This design was run with a modified .lib file in place of the original IHP SG13G2 PDK's. Gate delays, capacitances and power were changed (see the excerpt below), so these are not the results of the original IHP SG13G2. The PDK's .lef, .gds and wire RC files are unchanged.

--- src/rtl/irq_ctrl.sv ---
// irq_ctrl -- interrupt controller for the 8-bit CPU.
//
// Captures rising edges on the external request lines into pending bits.
// It picks the lowest-index enabled pending request and, at a fetch
// boundary, redirects the PC to that request's vector. In the same cycle it
// pushes the interrupted PC onto the return stack. On return-from-interrupt
// it pops the stack, then selects the stack output for one cycle.
//
// Configuration macro:
//   IRQ_SYNC_EN  defined   : each irq_in bit goes through a 2-flop synchronizer
//                            before edge detection (request-to-pending = 3 edges)
//                undefined : irq_in feeds edge detection directly (1 edge);
//                            irq_in must then be synchronous to clk.
//
// Ports:
//   clk            in   clock
//   reset          in   asynchronous, active-high reset
//   irq_in         in   [NIRQ] raw request lines, rising edge raises a request
//   mask_we        in   mask write strobe
//   mask_wd        in   [NIRQ] new mask value, 1 = line enabled
//   instr_boundary in   CPU is at a fetch boundary this cycle
//   pc_next        in   [PCW] next fetch address (return address)
//   reti           in   CPU decoded return-from-interrupt this cycle
//   push           out  return-stack push strobe
//   push_data      out  [PCW] value to push
//   pop            out  return-stack pop strobe
//   pc_sel         out  PC mux takes pc_irq at the next edge
//   pc_irq         out  [PCW] selected vector
//   pc_ret_sel     out  PC mux takes the stack output at the next edge
//   irq_active     out  handler in progress
//   irq_id         out  [IDW] index of the request being serviced
//   pending        out  [NIRQ] pending request bits
//
// Handshake: the strobes are single-cycle, combinational and unacknowledged.
// The PC mux and the stack act on them at the next clk edge. push is valid
// only together with push_data, and pc_sel only together with pc_irq. There is
// no ready/back-pressure path.
//
// Debug: the FSM state is held in the enum signal 'state' (IDLE/SERVICE/RESTORE).

module irq_ctrl #(
  parameter int          IDW         = 2,
  parameter int          PCW         = 10,
  parameter int unsigned VECTOR_BASE = 'h3F0,
  parameter int          VEC_SHIFT   = 2,
  localparam int         NIRQ        = 2 ** IDW
) (
  input  logic            clk,
  input  logic            reset,
  input  logic [NIRQ-1:0] irq_in,
  input  logic            mask_we,
  input  logic [NIRQ-1:0] mask_wd,
  input  logic            instr_boundary,
  input  logic [PCW-1:0]  pc_next,
  input  logic            reti,
  output logic            push,
  output logic [PCW-1:0]  push_data,
  output logic            pop,
  output logic            pc_sel,
  output logic [PCW-1:0]  pc_irq,
  output logic            pc_ret_sel,
  output logic            irq_active,
  output logic [IDW-1:0]  irq_id,
  output logic [NIRQ-1:0] pending
);

  typedef enum logic [1:0] {
    IDLE    = 2'd0,
    SERVICE = 2'd1,
    RESTORE = 2'd2
  } state_t;

  state_t          state;
  logic [NIRQ-1:0] irq_src;
  logic [NIRQ-1:0] irq_prev;
  logic [NIRQ-1:0] pending_q;
  logic [NIRQ-1:0] mask_q;
  logic [NIRQ-1:0] edge_set;
  logic [NIRQ-1:0] eligible;
  logic [NIRQ-1:0] clr;
  logic [IDW-1:0]  winner;
  logic [PCW-1:0]  vector;
  logic            take;

`ifdef IRQ_SYNC_EN
  logic [NIRQ-1:0] sync1;
  logic [NIRQ-1:0] sync2;

  always_ff @(posedge clk or posedge reset) begin
    if (reset) begin
      sync1 <= '0;
      sync2 <= '0;
    end else begin
      sync1 <= irq_in;
      sync2 <= sync1;
    end
  end

  assign irq_src = sync2;
`else
  assign irq_src = irq_in;
`endif

  assign edge_set = irq_src & ~irq_prev;
  assign eligible = pending_q & mask_q;

  // Lowest set index wins. Scanning from the top down and overwriting
  // leaves the lowest index in winner.
  always_comb begin
    winner = '0;
    for (int i = NIRQ - 1; i >= 0; i--) begin
      if (eligible[i]) winner = IDW'(i);
    end
  end

  assign take   = (state == IDLE) && instr_boundary && (|eligible);
  assign vector = PCW'(VECTOR_BASE) + (PCW'(winner) << VEC_SHIFT);

  always_comb begin
    clr = '0;
    for (int i = 0; i < NIRQ; i++) begin
      clr[i] = take && (winner == IDW'(i));
    end
  end

  // Edge capture, pending and mask. A new edge overrides a same-cycle clear.
  always_ff @(posedge clk or posedge reset) begin
    if (reset) begin
      irq_prev  <= '0;
      pending_q <= '0;
      mask_q    <= '0;
    end else begin
      irq_prev  <= irq_src;
      pending_q <= (pending_q & ~clr) | edge_set;
      if (mask_we) mask_q <= mask_wd;
    end
  end

  // Control FSM. Only one return level is ever pushed, because nesting is
  // not allowed while in SERVICE.
  always_ff @(posedge clk or posedge reset) begin
    if (reset) begin
      state  <= IDLE;
      irq_id <= '0;
    end else begin
      case (state)
        IDLE: begin
          if (take) begin
            irq_id <= winner;
            state  <= SERVICE;
          end
        end
        SERVICE: begin
          if (reti) state <= RESTORE;
        end
        RESTORE: begin
          state <= IDLE;
        end
        default: begin
          state <= IDLE;
        end
      endcase
    end
  end

  // Strobes are combinational so that the PC mux and the stack act at the
  // very next edge. When idle, pc_irq rests at the base vector.
  assign push       = take;
  assign push_data  = take ? pc_next : '0;
  assign pc_sel     = take;
  assign pc_irq     = take ? vector : PCW'(VECTOR_BASE);
  assign pop        = (state == SERVICE) && reti;
  assign pc_ret_sel = (state == RESTORE);
  assign irq_active = (state != IDLE);
  assign pending    = pending_q;

endmodule

--- config.mk ---
export PLATFORM = ihp-sg13g2
export DESIGN_NAME = irq_ctrl
export DESIGN_NICKNAME = d
export VERILOG_FILES = /design/src/rtl/irq_ctrl.sv
export SDC_FILE = /design/constraint.sdc
export NUM_CORES = 1
export LEC_CHECK = 0
export BUFFER_PORTS_ARGS = -buffer_cell sg13g2_buf_1
export CAP_MARGIN = 20
export CORE_AREA = 18 18 81 84
export DETAILED_ROUTE_END_ITERATION = 12
export DIE_AREA = 0 0 99 102
export LIB_FILES = /design/modified/sg13g2_stdcell_typ_1p20V_25C.lib
export PLACE_DENSITY = 0.71
export RECOVER_POWER = 25
export SETUP_SLACK_MARGIN = 0.4
export SYNTH_ARGS = -nofsm -noshare
export SYNTH_HDL_FRONTEND = slang
export SYNTH_SLANG_ARGS = --single-unit
--- constraint.sdc ---
create_clock -name clk -period 2.9 [get_ports clk]
set_input_delay 0.58 -clock clk [delete_from_list [all_inputs] [get_ports clk]]
set_output_delay 0.58 -clock clk [all_outputs]
set_load 0.05 [all_outputs]
--- ihp-sg13g2_excerpts/config.mk ---
# Excerpt of ihp-sg13g2/config.mk
# A value set with ?= is a default, which the design's own settings replace.
export DONT_USE_CELLS += \
sg13g2_lgcp_1 \
sg13g2_sighold \
sg13g2_slgcp_1 \
sg13g2_dfrbp_2
export IO_PLACER_V ?= Metal2
export IO_PLACER_H ?= Metal3
export MIN_ROUTING_LAYER    ?= Metal2
export MAX_ROUTING_LAYER    ?= Metal5
--- ihp-sg13g2_excerpts/tech.lef ---
# Excerpt of ihp-sg13g2/lef/sg13g2_tech.lef
LAYER Metal1
  TYPE ROUTING ;
  DIRECTION HORIZONTAL ;
  PITCH 0.42 ;
  WIDTH 0.16 ;
END Metal1
LAYER Metal2
  TYPE ROUTING ;
  DIRECTION VERTICAL ;
  PITCH 0.48 ;
  WIDTH 0.20 ;
END Metal2
LAYER Metal3
  TYPE ROUTING ;
  DIRECTION HORIZONTAL ;
  PITCH 0.42 ;
  WIDTH 0.20 ;
END Metal3
LAYER Metal4
  TYPE ROUTING ;
  DIRECTION VERTICAL ;
  PITCH 0.48 ;
  WIDTH 0.20 ;
END Metal4
LAYER Metal5
  TYPE ROUTING ;
  DIRECTION HORIZONTAL ;
  PITCH 0.42 ;
  WIDTH 0.20 ;
END Metal5
# Excerpt of ihp-sg13g2/lef/sg13g2_stdcell.lef
SITE CoreSite
  CLASS CORE ;
  SIZE 0.48 BY 3.78 ;
END CoreSite
--- ihp-sg13g2_excerpts/setRC.tcl ---
# Excerpt of ihp-sg13g2/setRC.tcl
# Resistance in kohm and capacitance in pF, per um of wire. Final timing uses extracted values instead.
set_layer_rc -layer Metal2 -resistance 2.53519E-03 -capacitance 1.69121E-04
set_layer_rc -layer Metal3 -resistance 1.54329E-03 -capacitance 1.82832E-04
set_layer_rc -layer Metal4 -resistance 6.31424E-04 -capacitance 1.66454E-04
set_layer_rc -layer Metal5 -resistance 6.84051E-04 -capacitance 8.57431E-05
set_wire_rc -signal -resistance 2.07259E-03 -capacitance 1.73072E-04
set_wire_rc -clock -resistance 2.48603E-03 -capacitance 1.44812E-04
--- ihp-sg13g2_excerpts/modified/cells.lib ---
/* Modified .lib (not the original IHP SG13G2 values) */
/* Excerpt of the modified library that the flow read. Cells: for some kinds of gate, the type with
   the most instances after synthesis (run 1). Some cells of the worst setup path after layout (run
   1) are included. Some of that path's arcs have their delay table, with only the index points near
   the path's slews and loads. Of an arc's conditions, only those that set its delay on the path are
   kept. The other tables are samples, cut to their first index points. Other cells, attributes and
   tables are omitted. */
/* /design/modified/sg13g2_stdcell_typ_1p20V_25C.lib (modified) */
library (sg13g2_stdcell_typ_1p20V_25C) {
  delay_model : table_lookup;
  capacitive_load_unit (1,pf);
  leakage_power_unit : "1pW";
  time_unit : "1ns";
  voltage_unit : "1V";
  input_threshold_pct_fall : 50;
  input_threshold_pct_rise : 50;
  nom_voltage : 1.2;
  output_threshold_pct_fall : 50;
  output_threshold_pct_rise : 50;
  slew_lower_threshold_pct_fall : 20;
  slew_lower_threshold_pct_rise : 20;
  slew_upper_threshold_pct_fall : 80;
  slew_upper_threshold_pct_rise : 80;
  power_lut_template (POWER_7x7ds1) {
    variable_1 : input_transition_time;
    variable_2 : total_output_net_capacitance;
  }
  lu_table_template (TIMING_DELAY_7x7ds1) {
    variable_1 : input_net_transition;
    variable_2 : total_output_net_capacitance;
  }
  power_lut_template (passive_POWER_7x1ds1) {
    variable_1 : input_transition_time;
  }
  cell (sg13g2_a21oi_1) {
    area : 9.072;
    cell_leakage_power : 73.2653;
    pin (Y) {
      direction : "output";
      function : "!((A1*A2)+B1)";
      max_capacitance : 0.3;
    }
    pin (A1) {
      direction : "input";
      capacitance : 0.00283308;
    }
    pin (A2) {
      direction : "input";
      capacitance : 0.00286652;
    }
    pin (B1) {
      direction : "input";
      capacitance : 0.00270559;
    }
  }
  cell (sg13g2_a21oi_2) {
    area : 14.5152;
    pin (Y) {
      direction : "output";
      function : "!((A1*A2)+B1)";
      max_capacitance : 0.6;
      timing () {
        related_pin : "B1";
        timing_sense : negative_unate;
        timing_type : combinational;
        when : "(A1 * !A2)";
        cell_rise (TIMING_DELAY_7x7ds1) {
          index_1 ("0.0186, 0.0966, 0.174, 0.3294");
          index_2 ("0.001, 0.0468");
          values ( \
            "0.0627108, 0.276429", \
            "0.103045, 0.331397", \
            "0.126623, 0.384283", \
            "0.158693, 0.477185" \
          );
        }
      }
    }
    pin (A1) {
      direction : "input";
      capacitance : 0.00546426;
    }
    pin (A2) {
      direction : "input";
      capacitance : 0.00571546;
    }
    pin (B1) {
      direction : "input";
      capacitance : 0.0053017;
    }
  }
  cell (sg13g2_and2_1) {
    area : 9.072;
    cell_leakage_power : 155.499;
    pin (X) {
      direction : "output";
      function : "(A*B)";
      max_capacitance : 0.3;
      timing () {
        related_pin : "B";
        timing_sense : positive_unate;
        timing_type : combinational;
        cell_rise (TIMING_DELAY_7x7ds1) {
          index_1 ("0.0186, 0.0966");
          index_2 ("0.001, 0.0234");
          values ( \
            "0.128265, 0.25287", \
            "0.184225, 0.310259" \
          );
        }
      }
      internal_power () {
        related_pin : "B";
        rise_power (POWER_7x7ds1) {
          index_1 ("0.0186, 0.0966, 0.174");
          index_2 ("0.001, 0.0234");
          values ( \
            "0.0101712, 0.0106951", \
            "0.00985034, 0.0103193", \
            "0.00979188, 0.0101828" \
          );
        }
      }
    }
    pin (A) {
      direction : "input";
      capacitance : 0.00274596;
    }
    pin (B) {
      direction : "input";
      capacitance : 0.00273901;
    }
  }
  cell (sg13g2_buf_1) {
    area : 7.2576;
    cell_leakage_power : 72.8092;
    pin (X) {
      direction : "output";
      function : "A";
      max_capacitance : 0.3;
      internal_power () {
        related_pin : "A";
        rise_power (POWER_7x7ds1) {
          index_1 ("0.0186, 0.0966, 0.174");
          index_2 ("0.001, 0.0234");
          values ( \
            "0.00720017, 0.00771677", \
            "0.00685824, 0.00728168", \
            "0.00690611, 0.00721674" \
          );
        }
      }
    }
    pin (A) {
      direction : "input";
      capacitance : 0.00190125;
    }
  }
  cell (sg13g2_buf_8) {
    area : 23.5872;
    pin (X) {
      direction : "output";
      function : "A";
      max_capacitance : 2.4;
      timing () {
        related_pin : "A";
        timing_sense : positive_unate;
        timing_type : combinational;
        cell_rise (TIMING_DELAY_7x7ds1) {
          index_1 ("0.0966, 0.174, 0.3294");
          index_2 ("0.001, 0.1872");
          values ( \
            "0.158317, 0.283405", \
            "0.199886, 0.328293", \
            "0.259996, 0.395945" \
          );
        }
      }
    }
    pin (A) {
      direction : "input";
      capacitance : 0.00719526;
    }
  }
  cell (sg13g2_dfrbpq_1) {
    area : 48.9888;
    cell_leakage_power : 474.78;
    pin (Q) {
      direction : "output";
      function : "IQ";
      max_capacitance : 0.3;
      timing () {
        related_pin : "CLK";
        timing_sense : non_unate;
        timing_type : rising_edge;
        cell_fall (TIMING_DELAY_7x7ds1) {
          index_1 ("0.0186, 0.0966, 0.174");
          index_2 ("0.001, 0.0234");
          values ( \
            "0.260742, 0.353409", \
            "0.324301, 0.417182", \
            "0.367029, 0.459861" \
          );
        }
      }
    }
    pin (CLK) {
      direction : "input";
      capacitance : 0.00296356;
      internal_power () {
        rise_power (passive_POWER_7x1ds1) {
          index_1 ("0.0186, 0.0966, 0.174");
          values ( \
            "0.012041, 0.0116199, 0.0116487" \
          );
        }
      }
    }
    pin (D) {
      direction : "input";
      capacitance : 0.00151899;
    }
    pin (RESET_B) {
      direction : "input";
      capacitance : 0.00544273;
    }
    ff (IQ,IQN) {
      clear : "RESET_B'";
      clocked_on : "CLK";
      next_state : "D";
    }
  }
  cell (sg13g2_inv_1) {
    area : 5.4432;
    cell_leakage_power : 55.4428;
    pin (Y) {
      direction : "output";
      function : "!(A)";
      max_capacitance : 0.3;
      timing () {
        related_pin : "A";
        timing_sense : negative_unate;
        timing_type : combinational;
        cell_rise (TIMING_DELAY_7x7ds1) {
          index_1 ("0.0186, 0.0966, 0.174");
          index_2 ("0.001, 0.0234, 0.039");
          values ( \
            "0.0337261, 0.139231, 0.210145", \
            "0.0653268, 0.208902, 0.282641", \
            "0.0811133, 0.264089, 0.346429" \
          );
        }
      }
    }
    pin (A) {
      direction : "input";
      capacitance : 0.0026954;
    }
  }
  cell (sg13g2_mux2_1) {
    area : 18.144;
    cell_leakage_power : 256.193;
    pin (X) {
      direction : "output";
      function : "(!S*A0)+(S*A1)";
      max_capacitance : 0.3;
      timing () {
        related_pin : "A0";
        timing_sense : positive_unate;
        timing_type : combinational;
        cell_rise (TIMING_DELAY_7x7ds1) {
          index_1 ("0.0186, 0.0966");
          index_2 ("0.001, 0.0234, 0.039");
          values ( \
            "0.101869, 0.192928, 0.250164", \
            "0.147661, 0.239148, 0.296509" \
          );
        }
      }
    }
    pin (A0) {
      direction : "input";
      capacitance : 0.00266933;
    }
    pin (A1) {
      direction : "input";
      capacitance : 0.00276923;
    }
    pin (S) {
      direction : "input";
      capacitance : 0.0048483;
    }
  }
  cell (sg13g2_nand2_1) {
    area : 7.2576;
    cell_leakage_power : 51.1847;
    pin (Y) {
      direction : "output";
      function : "!(A*B)";
      max_capacitance : 0.3;
    }
    pin (A) {
      direction : "input";
      capacitance : 0.00256848;
    }
    pin (B) {
      direction : "input";
      capacitance : 0.00265053;
    }
  }
  cell (sg13g2_nand2_2) {
    area : 10.8864;
    pin (Y) {
      direction : "output";
      function : "!(A*B)";
      max_capacitance : 0.6;
      timing () {
        related_pin : "A";
        timing_sense : negative_unate;
        timing_type : combinational;
        cell_fall (TIMING_DELAY_7x7ds1) {
          index_1 ("0.0966, 0.174");
          index_2 ("0.001, 0.0468");
          values ( \
            "0.0822425, 0.287106", \
            "0.102176, 0.347875" \
          );
        }
      }
    }
    pin (A) {
      direction : "input";
      capacitance : 0.00497654;
    }
    pin (B) {
      direction : "input";
      capacitance : 0.00508469;
    }
  }
  cell (sg13g2_nor2_2) {
    area : 10.8864;
    pin (Y) {
      direction : "output";
      function : "!(A+B)";
      max_capacitance : 0.3;
      timing () {
        related_pin : "A";
        timing_sense : negative_unate;
        timing_type : combinational;
        cell_rise (TIMING_DELAY_7x7ds1) {
          index_1 ("0.0186, 0.0966, 0.174");
          index_2 ("0.001, 0.0234");
          values ( \
            "0.0622435, 0.167801", \
            "0.0991104, 0.216299", \
            "0.117853, 0.253953" \
          );
        }
      }
    }
    pin (A) {
      direction : "input";
      capacitance : 0.00475872;
    }
    pin (B) {
      direction : "input";
      capacitance : 0.00459554;
    }
  }
  cell (sg13g2_nor2b_1) {
    area : 9.072;
    cell_leakage_power : 141.981;
    pin (Y) {
      direction : "output";
      function : "!(A+!B_N)";
      max_capacitance : 0.3;
    }
    pin (A) {
      direction : "input";
      capacitance : 0.00239725;
    }
    pin (B_N) {
      direction : "input";
      capacitance : 0.00185806;
    }
  }
  cell (sg13g2_o21ai_1) {
    area : 9.072;
    cell_leakage_power : 132.972;
    pin (Y) {
      direction : "output";
      function : "!((A1+A2)*B1)";
      max_capacitance : 0.3;
      timing () {
        related_pin : "A1";
        timing_sense : negative_unate;
        timing_type : combinational;
        cell_rise (TIMING_DELAY_7x7ds1) {
          index_1 ("0.0186, 0.0966, 0.174");
          index_2 ("0.001, 0.0234, 0.039");
          values ( \
            "0.078873, 0.26388, 0.390561", \
            "0.112511, 0.302118, 0.429133", \
            "0.134383, 0.334843, 0.462323" \
          );
        }
      }
    }
    pin (A1) {
      direction : "input";
      capacitance : 0.0032704;
    }
    pin (A2) {
      direction : "input";
      capacitance : 0.00324038;
    }
    pin (B1) {
      direction : "input";
      capacitance : 0.00311334;
    }
  }
  cell (sg13g2_tiehi) {
    area : 7.2576;
    cell_leakage_power : 52.2595;
    pin (L_HI) {
      direction : "output";
      function : "1";
    }
  }
}
Results with the modified .lib:
==> Yosys cells after proc, flatten, opt, wreduce, memory -nomap -nowiden <==
Cells that the tools add are included.
{ "word_totals": {"ff_bits": 16, "latch_bits": 0, "mem_bits_rw": 0, "rom_bits": 0, "in_bits": 23, "elab_cells": 41, "n_memories": 0} }
{ "op_classes": {"addsub": 1, "n_mul": 0, "div_mod_pow": 0, "n_lt_le_gt_ge": 0, "eq_ne": 7, "shift": 0, "muxes": 9, "bitwise": 6, "n_reduce_logical": 13} }
{ "ops": {"columns": ["operator", "n"], "rows": [
  ["$mux 10", 2],
  ["$and 4x4->4", 3],
  ["$mux 2", 6],
  ["$not 4->4", 2],
  ["$logic_and 1x1->1", 7],
  ["$add 5x5->6 const A", 1],
  ["$eq 2x2->1 const B", 3],
  ["$eq 2x1->1 const B", 2],
  ["$logic_not 2->1", 2],
  ["$ne 2x2->1 const B", 2],
  ["$or 4x4->4", 1],
  ["$pmux 2 s2", 1],
  ["$reduce_and 2->1", 2],
  ["$reduce_or 4->1", 1],
  ["$reduce_bool 2->1", 1]
]} }

==> Logic depth before layout (Yosys ltp) <==
Gate-level depths: netlist (run 1).
{ "depth": {"depth_word": 10, "mapped_depth": 5, "mapped_depth_nobuf": 4} }

==> Worst setup path before layout (run 1) <==
No wires, ideal clock.
{ "synth_timing": {"path_kind": "register -> output", "startpoint": "register pending_q[3] (netlist: pending[3])", "endpoint": "output pc_irq[2]", "arrival_time_ns": 1.848, "path_slack_ns": 0.472, "path_stages_with_launch": 4, "n_path_buf": 0, "cell_sequence": "dfrbpq_1 -> nand2_1 -> nand2b_1 -> a221oi_1"} }
{ "synth_between": {"elab_chain_len": 7, "word_cells_on_any_way": 9} }
{ "synth_lines": {"columns": ["element", "line", "rtl"], "rows": [
  ["from (decl)", "76", "logic [NIRQ-1:0] pending_q;"],
  ["from (signal assigned)", "134", "pending_q <= (pending_q & ~clr) | edge_set;"],
  ["$and 4x4->4 (*)", "105", "assign eligible = pending_q & mask_q;"],
  ["$mux 2 (4 in series)", "112", "if (eligible[i]) winner = IDW'(i);"],
  ["$add 5x5->6", "117", "assign vector = PCW'(VECTOR_BASE) + (PCW'(winner) << VEC_SHIFT);"],
  ["$mux 10 (*)", "171", "assign pc_irq = take ? vector : PCW'(VECTOR_BASE);"],
  ["to (decl)", "60", "output logic [PCW-1:0] pc_irq,"]
]} }
Every way passes the cells marked *; elsewhere a longest branch is shown, timed or not.

==> Worst setup path after layout (run 1) <==
{ "layout_timing": {"startpoint": "register state[0]", "endpoint": "output push_data[5]"} }
{ "layout_between": {"elab_chain_len": 4} }
{ "layout_lines": {"columns": ["element", "line", "rtl"], "rows": [
  ["from (decl)", "73", "state_t state;"],
  ["from (signal assigned)", "143", "state <= IDLE;"],
  ["from (signal assigned)", "150", "state <= SERVICE;"],
  ["from (signal assigned)", "154", "if (reti) state <= RESTORE;"],
  ["$logic_not 2->1", "116", "assign take = (state == IDLE) && instr_boundary && (|eligible);"],
  ["$logic_and 1x1->1 (2 in series)", "116", null],
  ["$mux 10", "169", "assign push_data = take ? pc_next : '0;"],
  ["to (decl)", "57", "output logic [PCW-1:0] push_data,"]
]} }
No other way between the ends.

==> Cells and area after synthesis (run 1), for the excerpt's cell types <==
{ "synth_cell_usage": {"columns": ["cell_type", "n", "area_um2"], "rows": [
  ["dfrbpq_1", 16, 783.8],
  ["and2_1", 13, 117.9],
  ["buf_1", 9, 65.3],
  ["nand2_1", 7, 50.8],
  ["inv_1", 6, 32.7],
  ["o21ai_1", 5, 45.4],
  ["nor2b_1", 4, 36.3],
  ["mux2_1", 3, 54.4],
  ["a21oi_1", 3, 27.2],
  ["buf_8", 1, 23.6],
  ["a21oi_2", 1, 14.5],
  ["nand2_2", 1, 10.9],
  ["nor2_2", 1, 10.9],
  ["tiehi", 1, 7.3],
  ["other types (7)", 16, 152.3],
  ["all cells", 87, 1433.3]
]} }

==> Worst setup path after layout (run 1), arc by arc <==
Loads are pin plus wire capacitance. Wire resistance can move a delay away from a plain table lookup.
{ "layout_launch": {"path_kind": "register -> output", "launch_clock_arrival_ns": 0.3252} }
{ "layout_arcs": {"columns": ["cell_type", "arc", "edges", "wire_delay_in_ns", "in_slew_ns", "fanout", "load_pF", "arc_delay_ns"], "rows": [
  ["dfrbpq_1", "CLK to Q", "rise to fall", 0.0000, 0.0831, 3, 0.0119, 0.3583],
  ["nor2_2", "A to Y", "fall to rise", 0.0001, 0.0757, 4, 0.0188, 0.1797],
  ["nand2_2", "A to Y", "rise to fall", 0.0003, 0.1514, 2, 0.0094, 0.1394],
  ["a21oi_2", "B1 to Y", "fall to rise", 0.0000, 0.1014, 7, 0.0332, 0.2660],
  ["buf_8", "A to X", "rise to rise", 0.0005, 0.2637, 7, 0.0291, 0.2545],
  ["and2_1", "B to X", "rise to rise", 0.0003, 0.0649, 1, 0.0102, 0.2131],
  ["buf_8", "A to X", "rise to rise", 0.0001, 0.0967, 1, 0.0535, 0.1933]
]} }
{ "layout_capture": {"arrival_time_ns": 1.9316, "t_required_ns": 2.3200, "path_slack_ns": 0.3884} }

Results with the modified .lib:
==> out/metrics.cfg, run 1 <==
[worst_setup_path]
r2r.worst_path.cells=5
critical_path.startpoint_type=flip-flop
worstSetupPathType=reg -> out
startpoint=state[0]
worstReg2RegEnd=pending[3]
crit-reg2reg-launch=pending[1]
crit_arrival_ps=1930
timing.critical_path.to=push_data[5]
worstSetupEndpointType=primary output
crit_required_ps=2320
crit_fanout=7
reg2reg_setup_slack_ps=1380

[global_routing]
number_of_global_route_vias_before_repair=749
globalRouteOverflowTotal=0
gr-usage-all-layers=0.0476
grt_first_pass_wirelength_mm=4.96
number_of_antenna_violations_at_the_first_check_in_global_routing=0
grt_max_degree=9

[logic_synthesis]
synthesis.area_um2=1430
yosys.cell_count.top_type=sg13g2_dfrbpq_1
synth.area.top_cells=sg13g2_dfrbpq_1 (55%), sg13g2_and2_1 (8.2%), sg13g2_buf_1 (4.6%)
synth_seq_cells=16
yosys_most_used_dff=sg13g2_dfrbpq_1
synth.top_cells.by_count=sg13g2_dfrbpq_1 (16), sg13g2_and2_1 (13), sg13g2_buf_1 (9)
netlist-cell-type-count=21
syn_avg_cell_area_um2=16.5
synthCells=87
synthDominantAreaCellType=sg13g2_dfrbpq_1
synth_top_area_share=0.547
yosys_warnings=1
share_of_synthesized_area_occupied_by_flip_flops_and_latches=0.547

[routing]
avgViaCountPerCell=4.87
routedWlPerCell_um=24.5
remaining_drcs=0
vias=697
finalWirelength_mm=3.51
firstDrtPassIters=4
drt.antenna.violating_nets=0
initialDrtViolationCount=27

[layout]
num-fill-cells=245
layout-area-overhead-vs-synth_pct=39.7
final_nets=168
layout-drive-gt1-share=0.189
finalCoreUtilization=0.500
num_antenna_cells=0
area.sequential_um2=791
area_of_the_multi_input_gates_um2=513

[timing]
setup-tns-final_ps=0
layout_min_cycle_time_ps=2510
transition_time_at_the_pin_with_the_least_slew_margin_ps=404
final_worst_path_period_share=0.866
hold_ws_ps=395
drv_slew=0
drv_fanout=0
grt_setup_unrepaired=yes
finalSetupViolations=0
final_hold_viol_count=0
final_setup_skew_ps=4.87
timing.slew.headroom=0.839
max_freq_mhz=398

[placed_design]
number_of_input_and_output_port_buffers_inserted=45
gp_congestion=0.598
detailed_place_hpwl_mm=2.79

[status]
run_status=finished, final reports clean

[floorplanning]
fp.dieArea_um2=10100
die_y_extent_um=102
dieWidth_um=99
io-pin-count=54
placementRows=17
initial_standard_cell_utilization_of_the_core=0.357
fp.coreArea_um2=4010
well_tap_count=0

[clock_network]
cts_tree=built
cts_htree_levels=2
postCtsHoldBufs=0
root_buffer_cell=sg13g2_buf_2
clk-insertion-delay-late_ps=330
numCtsBuffers=5
worst_setup_hold_path_clk_slew_ps=80
cts.path.max_buffers=2
cts.sinks=16

[power_and_ir_drop]
vdd_ir_drop_max_uv=5140
cellPowerDensity_nw_per_um2=425
p_total_w=0.000852
leakage_nw=120

[hold_path]
worst_hold_path_type=in -> reg

[flow_run]
max_cap_viol_count=0

## stage by stage
step	std cells	setup WS [ps]	instance area [µm²]
3_5_place_dp	131	262	1740
5_1_grt	143	190	2000
6_report	143	388	2000
3_3_place_gp	131	378	1740
4_1_cts	139	402	1870
2_1_floorplan	93	472	1480
## state kept, by name, indices dropped and copies added (netlist names)
name      count
state         2
irq_id        2
pending       4
mask_q        4
irq_prev      4
## worst min path at each step
stage,from,endpoint,slack [ps],cells after the start
after floorplan,irq_prev[2],pending[2],400,1
after detailed placement,irq_prev[3],pending[3],420,1
after CTS,irq_in[1],irq_prev[1],380,1
final,irq_in[3],irq_prev[3],390,1
after global placement,irq_prev[3],pending[3],410,1
after global routing,irq_in[3],irq_prev[3],350,1
## worst max-delay path, cell delays in order, from the launching register on
cell and delay (ps):
sg13g2_dfrbpq_1 360, sg13g2_nor2_2 180, sg13g2_nand2_2 140, sg13g2_a21oi_2 270, sg13g2_buf_8 250, sg13g2_and2_1 210
sg13g2_buf_8 190
## area by class of cell
cell class,instances,share of cell area
inverters,6,0.0163
tie cells,8,0.0290
clock buffers,5,0.0226
flip-flops and latches,16,0.395
repair buffers,55,0.281
multi-input cells,53,0.256
## layout by cell type, fill, tap and decap left out, types with 5 or more instances in the layout
cell type and count:
sg13g2_and2_1 13, sg13g2_buf_1 40, sg13g2_buf_2 10, sg13g2_buf_8 9
sg13g2_dfrbpq_1 12, sg13g2_inv_1 6, sg13g2_nand2_1 7, sg13g2_o21ai_1 5
sg13g2_tiehi 6
## power breakdown
group	switching, W	total [W]	internal [W]
combinational	0.000218	0.000364	0.000146
sequential	0.0000201	0.000400	0.000380
clock	0.0000453	0.0000879	0.0000424
total	0.000284	0.000852	0.000568
## cell families after synthesis
group,count (synthesis),synth area share
AOI/OAI and AO/OA,14,0.104
other,2,0.0101
DFF,16,0.547
and+or+nand+nor,36,0.216
buffers and inverters,16,0.0848
muxes,3,0.0380
## metal layers
layer | global-route usage | routed length [µm] | up-vias | share of wire
Metal3 | 0.0840 | 1690 | 12 | 0.48
Metal5 | 0 | 0 | - | 0
Metal4 | 0 | 35 | 0 | 0.010
Metal1 | - | - | 389 | -
Metal2 | 0.108 | 1780 | 296 | 0.51
## what timing repair did
item | CTS | global route
setup endpoints to repair | 11 | 14
setup buffers | 3 | 4
resized for setup | 17 | 21
pin swaps | 3 | 6
Power figures use the tool's default switching activity.
==> inputs of run 2 (changes only) <==
- PLACE_DENSITY: 0.71 -> 0.73
- clock period: 2.9 -> 2.3 ns (I/O delays scaled with it)
Results with the modified .lib:
==> run 2 against run 1 <==
Against the previous run: the run now ends with setup timing unresolved; final cell count increased by 22%; worst hold slack got worse by 120 ps; clock-buffer cell count unchanged; setup slack got worse by 550 ps; utilization increased by 11 points; die area unchanged; critical path depth increased by 8; flip-flop and latch count unchanged; sequential power increased by 25%; combinational power increased by 90%; power increased by 53%; highest routed layer unchanged.
==> out/metrics.cfg, run 2 (synthesis results as in run 1) <==
[power_and_ir_drop]
cellPowerDensity_nw_per_um2=534  ; +25%
leakage_nw=105  ; -13%
p_total_w=0.00131  ; +53%
vdd_ir_drop_max_uv=5040  ; -2.0%

[routing]
drt.antenna.violating_nets=0  ; unchanged
avgViaCountPerCell=4.73  ; -3.0%
finalWirelength_mm=4.06  ; +16%
vias=823  ; +18%
firstDrtPassIters=2  ; -2
routedWlPerCell_um=23.3  ; -4.9%
initialDrtViolationCount=68  ; +150%
remaining_drcs=0  ; unchanged

[worst_setup_path]
crit_required_ps=2410  ; +90 ps
crit_buf_inv=11  ; +9
worstPathCellList=a22oi_1 > buf_1 > buf_1 > buf_1 > buf_1 > buf_1 > buf_1 > buf_1 > buf_1 > buf_1 > buf_1 > buf_1 > nor2_2 > nor2_2
crit-reg2reg-launch=pending[1]
cp_top_family=buffers and inverters
critical_path.startpoint_type=flip-flop
path_depth=14  ; +8
timing.critical_path.to=irq_id[1]
crit_fanout=3  ; -4
cpMaxStageDelayCell=sg13g2_dfrbpq_2
worstReg2RegEnd=irq_id[1]
crit_path_max_incr_delay_ps=350  ; about the same
cp_common_cell=sg13g2_buf_1
worstSetupPathType=reg -> reg
crit_arrival_ps=2570  ; +640 ps
startpoint=pending[1]
r2r.worst_path.cells=14  ; +9
worstSetupEndpointType=flip-flop
reg2reg_setup_slack_ps=-160  ; -1540 ps

[timing]
timing.slew.headroom=0.839  ; about the same
drv_fanout=0  ; unchanged
transition_time_at_the_pin_with_the_least_slew_margin_ps=404  ; +0.558 ps
final_setup_skew_ps=5.41  ; +0.535 ps
finalWorstSetupSlack_ps=-157  ; -546 ps
max_freq_mhz=407
final_worst_path_period_share=1.07
drv_slew=0  ; unchanged
finalSetupViolations=1  ; +1
grt_setup_unrepaired=yes
final_hold_viol_count=0  ; unchanged
layout_min_cycle_time_ps=2460

[layout]
layout-area-overhead-vs-synth_pct=70.8
finalCoreUtilization=0.610  ; +0.111
layout-drive-gt1-share=0.310  ; +0.122
final_common_cell=sg13g2_buf_1
final_cell_mix=sg13g2_buf_1 (61), sg13g2_buf_8 (16), sg13g2_buf_2 (10), sg13g2_dfrbpq_1 (10), sg13g2_and2_2 (8)
post-route-cell-area_um2=2450  ; +22%
final_nets=199  ; +18%
num_antenna_cells=0  ; unchanged

[floorplanning]
dieWidth_um=99  ; unchanged
die_y_extent_um=102  ; unchanged
initial_standard_cell_utilization_of_the_core=0.357  ; unchanged
fp.coreArea_um2=4010  ; unchanged
fp.dieArea_um2=10100  ; unchanged
placementRows=17  ; unchanged
well_tap_count=0  ; unchanged
io-pin-count=54  ; unchanged

[global_routing]
globalRouteOverflowTotal=0  ; unchanged
grt_first_pass_wirelength_mm=6.21  ; +25%
gr-usage-all-layers=0.0583  ; +0.0107
number_of_antenna_violations_at_the_first_check_in_global_routing=0  ; unchanged
number_of_global_route_vias_before_repair=895  ; +19%
grt_max_degree=9  ; unchanged

[clock_network]
numCtsBuffers=5  ; unchanged
worst_setup_hold_path_clk_slew_ps=80  ; about the same
postCtsHoldBufs=0  ; unchanged
root_buffer_cell=sg13g2_buf_2
cts_htree_levels=2  ; unchanged
cts_tree=built
clk-insertion-delay-late_ps=330  ; about the same
cts.sinks=16  ; unchanged
cts.path.max_buffers=2  ; unchanged

[status]
failed_checks=setup timing
run_status=finished, violations left

[placed_design]
gp_congestion=0.620  ; +3.6%
dpl-instance-area_um2=1800  ; +3.8%
detailed_place_hpwl_mm=2.88  ; +3.1%
number_of_input_and_output_port_buffers_inserted=45  ; unchanged
worst_slack_at_placement_ps=3.87  ; -258 ps

[flow_run]
max_cap_viol_count=0  ; unchanged

[hold_path]
worst_hold_path_type=in -> reg

## run 2: cell types whose count changed in the layout (fill, tap and decap cells not counted), sizes merged
cell / change
buf: +31
## run 2: metrics by stage
| step | setup TNS, ps | instances | hold WS [ps] |
|---|---|---|---|
| floorplan | 0 | 93 | 398 |
| CTS | 0 | 167 | 271 |
| finish | -157 | 174 | 279 |
| global placement | 0 | 136 | 403 |
| detailed placement | 0 | 136 | 412 |
| global route | -1540 | 174 | 236 |
## run 2: worst min-delay path by stage
stage | start | cells past startpoint | endpoint
CTS | irq_in[3] | 1 | irq_prev[3]
floorplan | irq_prev[2] | 1 | pending[2]
finish | irq_in[1] | 1 | irq_prev[1]
global placement | irq_prev[3] | 1 | pending[3]
detailed placement | irq_prev[3] | 1 | pending[3]
global route | irq_in[3] | 1 | irq_prev[3]
## run 2: layer usage
| layer | share of wire | track usage | wire length (µm) |
|---|---|---|---|
| Metal3 | 0.43 | 0.0896 | 1740 |
| Metal4 | 0.017 | 0 | 68 |
| Metal5 | 0 | 0 | 0 |
| Metal2 | 0.55 | 0.150 | 2250 |
## run 2: final cells by class
cell class | count | area, µm²
fill | 212 | 1560
timing repair buffer | 86 | 954
sequential | 16 | 795
multi-input combinational | 53 | 550
tie | 8 | 58.1
clock buffer | 5 | 45.4
inverter | 6 | 45.4
## run 2: what timing repair did
item	in CTS	in global routing
resized for setup	46	24
setup buffers	26	7
endpoints found under the setup margin	15	18
pin swaps	13	10
## run 2: where the power goes
group          switching (W)  internal (W)
registers          0.0000195      0.000482
clock network      0.0000583     0.0000535
logic               0.000331      0.000361
total               0.000409      0.000897
==> inputs of run 3 (changes only) <==
- REMOVE_ABC_BUFFERS: not set -> 1
Results with the modified .lib:
==> run 3 against run 2 <==
Against the previous run: the flow still finishes with violations (setup timing); flip-flop and latch count unchanged; largest cell class unchanged; highest routed layer unchanged; setup slack better by 100 ps; routed wire length rose by 1.1%; combinational power down 3%; critical path type is now reg -> out.
==> out/metrics.cfg, run 3 (synthesis results as in run 1) <==
[clock_network]
cts.path.max_buffers=2  ; unchanged
clk-insertion-delay-late_ps=340  ; about the same
numCtsBuffers=5  ; unchanged
cts_htree_levels=2  ; unchanged
root_buffer_cell=sg13g2_buf_2
worst_setup_hold_path_clk_slew_ps=80  ; about the same
cts.sinks=16  ; unchanged
cts_tree=built

[global_routing]
gr-usage-metal3=0.0907  ; +0.00111
grtUsagemetal2=0.150  ; +0.000940
number_of_antenna_violations_at_the_first_check_in_global_routing=0  ; unchanged
gr-usage-all-layers=0.0592  ; +0.000939
metal4_usage=0.00188  ; +0.00188
grt_max_degree=9  ; unchanged
busiest_layer=Metal2
globalRouteOverflowTotal=0  ; unchanged
grt_first_pass_wirelength_mm=6.13  ; -1.3%
number_of_global_route_vias_before_repair=852  ; -4.8%

[worst_setup_path]
critical_path.startpoint_type=flip-flop
crit_arrival_ps=1900  ; -670 ps
worstSetupPathType=reg -> out
worstReg2RegEnd=irq_id[1]
crit_required_ps=1840  ; -570 ps
r2r.worst_path.cells=15  ; +1
reg2reg_setup_slack_ps=20  ; +180 ps
crit_fanout=8  ; +5
worstSetupEndpointType=primary output
crit-reg2reg-launch=mask_q[1]

[floorplanning]
placementRows=17  ; unchanged
initial_standard_cell_utilization_of_the_core=0.357  ; unchanged
well_tap_count=0  ; unchanged
io-pin-count=54  ; unchanged
die_y_extent_um=102  ; unchanged
fp.coreArea_um2=4010  ; unchanged
dieWidth_um=99  ; unchanged
fp.dieArea_um2=10100  ; unchanged

[timing]
drv_fanout=0  ; unchanged
drv_slew=0  ; unchanged
final_worst_path_period_share=1.02  ; -0.0441
final_setup_skew_ps=19.2  ; +13.8 ps
timing.slew.headroom=0.838  ; about the same
layout_min_cycle_time_ps=2360  ; -102 ps
final_hold_viol_count=0  ; unchanged
finalSetupViolations=3  ; +2
max_freq_mhz=425  ; +4.3%
grt_setup_unrepaired=yes
transition_time_at_the_pin_with_the_least_slew_margin_ps=406  ; +1.15 ps
finalWorstSetupSlack_ps=-55.7  ; +102 ps
hold_ws_ps=280  ; +0.924 ps

[hold_path]
timing.hold.worst_endpoint=irq_prev[1]
worst_hold_path_type=in -> reg
worstHoldStart=irq_in[1]
worst_hold_path.num_cells=1  ; unchanged

[layout]
final_common_cell=sg13g2_buf_1
layout-area-overhead-vs-synth_pct=66.7
finalCoreUtilization=0.596  ; -0.0145
num_antenna_cells=0  ; unchanged
num-fill-cells=209  ; -1.4%
layout-drive-gt1-share=0.253  ; -0.0573
final_cell_mix=sg13g2_buf_1 (57), sg13g2_buf_8 (13), sg13g2_and2_1 (12), sg13g2_dfrbpq_1 (10)
post-route-cell-area_um2=2390  ; -2.4%
final_nets=191  ; -4.0%
finalNonFillerCells=166  ; -4.6%

[power_and_ir_drop]
cellPowerDensity_nw_per_um2=541  ; +1.3%
leakage_nw=107  ; +1.7%
vdd_ir_drop_max_uv=3690  ; -27%

[placed_design]
placedCellCount=137  ; +0.74%
gp_congestion=0.617  ; -0.40%
dpl-instance-area_um2=1780  ; -1.2%
detailed_place_hpwl_mm=2.95  ; +2.4%
worst_slack_at_placement_ps=40.3  ; +36.4 ps
number_of_input_and_output_port_buffers_inserted=45  ; unchanged

[flow_run]
max_cap_viol_count=0  ; unchanged

[routing]
drt.antenna.violating_nets=0  ; unchanged
initialDrtViolationCount=77  ; +13%
route.metal4.wl_um=281  ; +310%
firstDrtPassIters=4  ; +2
remaining_drcs=0  ; unchanged
finalWirelength_mm=4.10  ; +1.1%
metal2Wirelength_mm=2.07  ; -8.0%
routedWlPerCell_um=24.7  ; +6.0%
vias=827  ; +0.49%
wl_metal3_mm=1.75  ; +0.52%
avgViaCountPerCell=4.98  ; +5.3%

[status]
run_status=finished, violations left
failed_checks=setup timing

## run 3: worst max path at each step
| stage | start | to | cells after the start |
|---|---|---|---|
| after floorplan | pending[2] | push_data[0] | 3 |
| after global placement | instr_boundary | push_data[9] | 6 |
| after detailed placement | instr_boundary | push_data[6] | 6 |
| after CTS | mask_q[1] | irq_id[1] | 15 |
| after global routing | mask_q[1] | irq_id[1] | 15 |
| final | mask_q[1] | push_data[2] | 6 |
## run 3: layout make-up
type | count | area [µm²] | share of cell area
repair buffers | 78 | 924 | 0.386
multi-input cells | 53 | 533 | 0.223
tie cells | 8 | 58.1 | 0.0243
flip-flops and latches | 16 | 795 | 0.333
clock buffers | 5 | 45.4 | 0.0190
inverters | 6 | 34.5 | 0.0144
## run 3: timing repair
item / 4_1_cts / 5_1_grt
setup buffers: 17 / 7
hold buffers: 0 / 0
setup endpoints to repair: 16 / 18
gates resized for setup: 59 / 10
pin swaps: 12 / 3
## run 3: worst max-delay path, stage by stage, from the launching register on
cell	delay, ps
sg13g2_dfrbpq_2	360
sg13g2_a22oi_1	140
sg13g2_buf_1	210
sg13g2_a21oi_2	180
sg13g2_buf_8	230
sg13g2_and2_1	240
sg13g2_buf_8	220
## run 3: power breakdown
part | internal [W] | switching (W)
Combinational | 0.000352 | 0.000323
Clock | 0.0000536 | 0.0000612
Sequential | 0.000481 | 0.0000204
## run 3: metal layers
layer / vias up / share of wire
Metal1: 434 / -
Metal4: 0 / 0.068
Metal3: 49 / 0.43
Metal5: - / 0
Metal2: 344 / 0.50
## run 3: stage by stage
| step | total power (W) | setup TNS (ps) |
|---|---|---|
| CTS | 0.00121 | 0 |
| detailed placement | 0.000905 | 0 |
| global placement | 0.000895 | 0 |
| global route | 0.00134 | -1680 |
| finish | 0.00129 | -81.9 |
| floorplan | 0.000793 | -4920 |
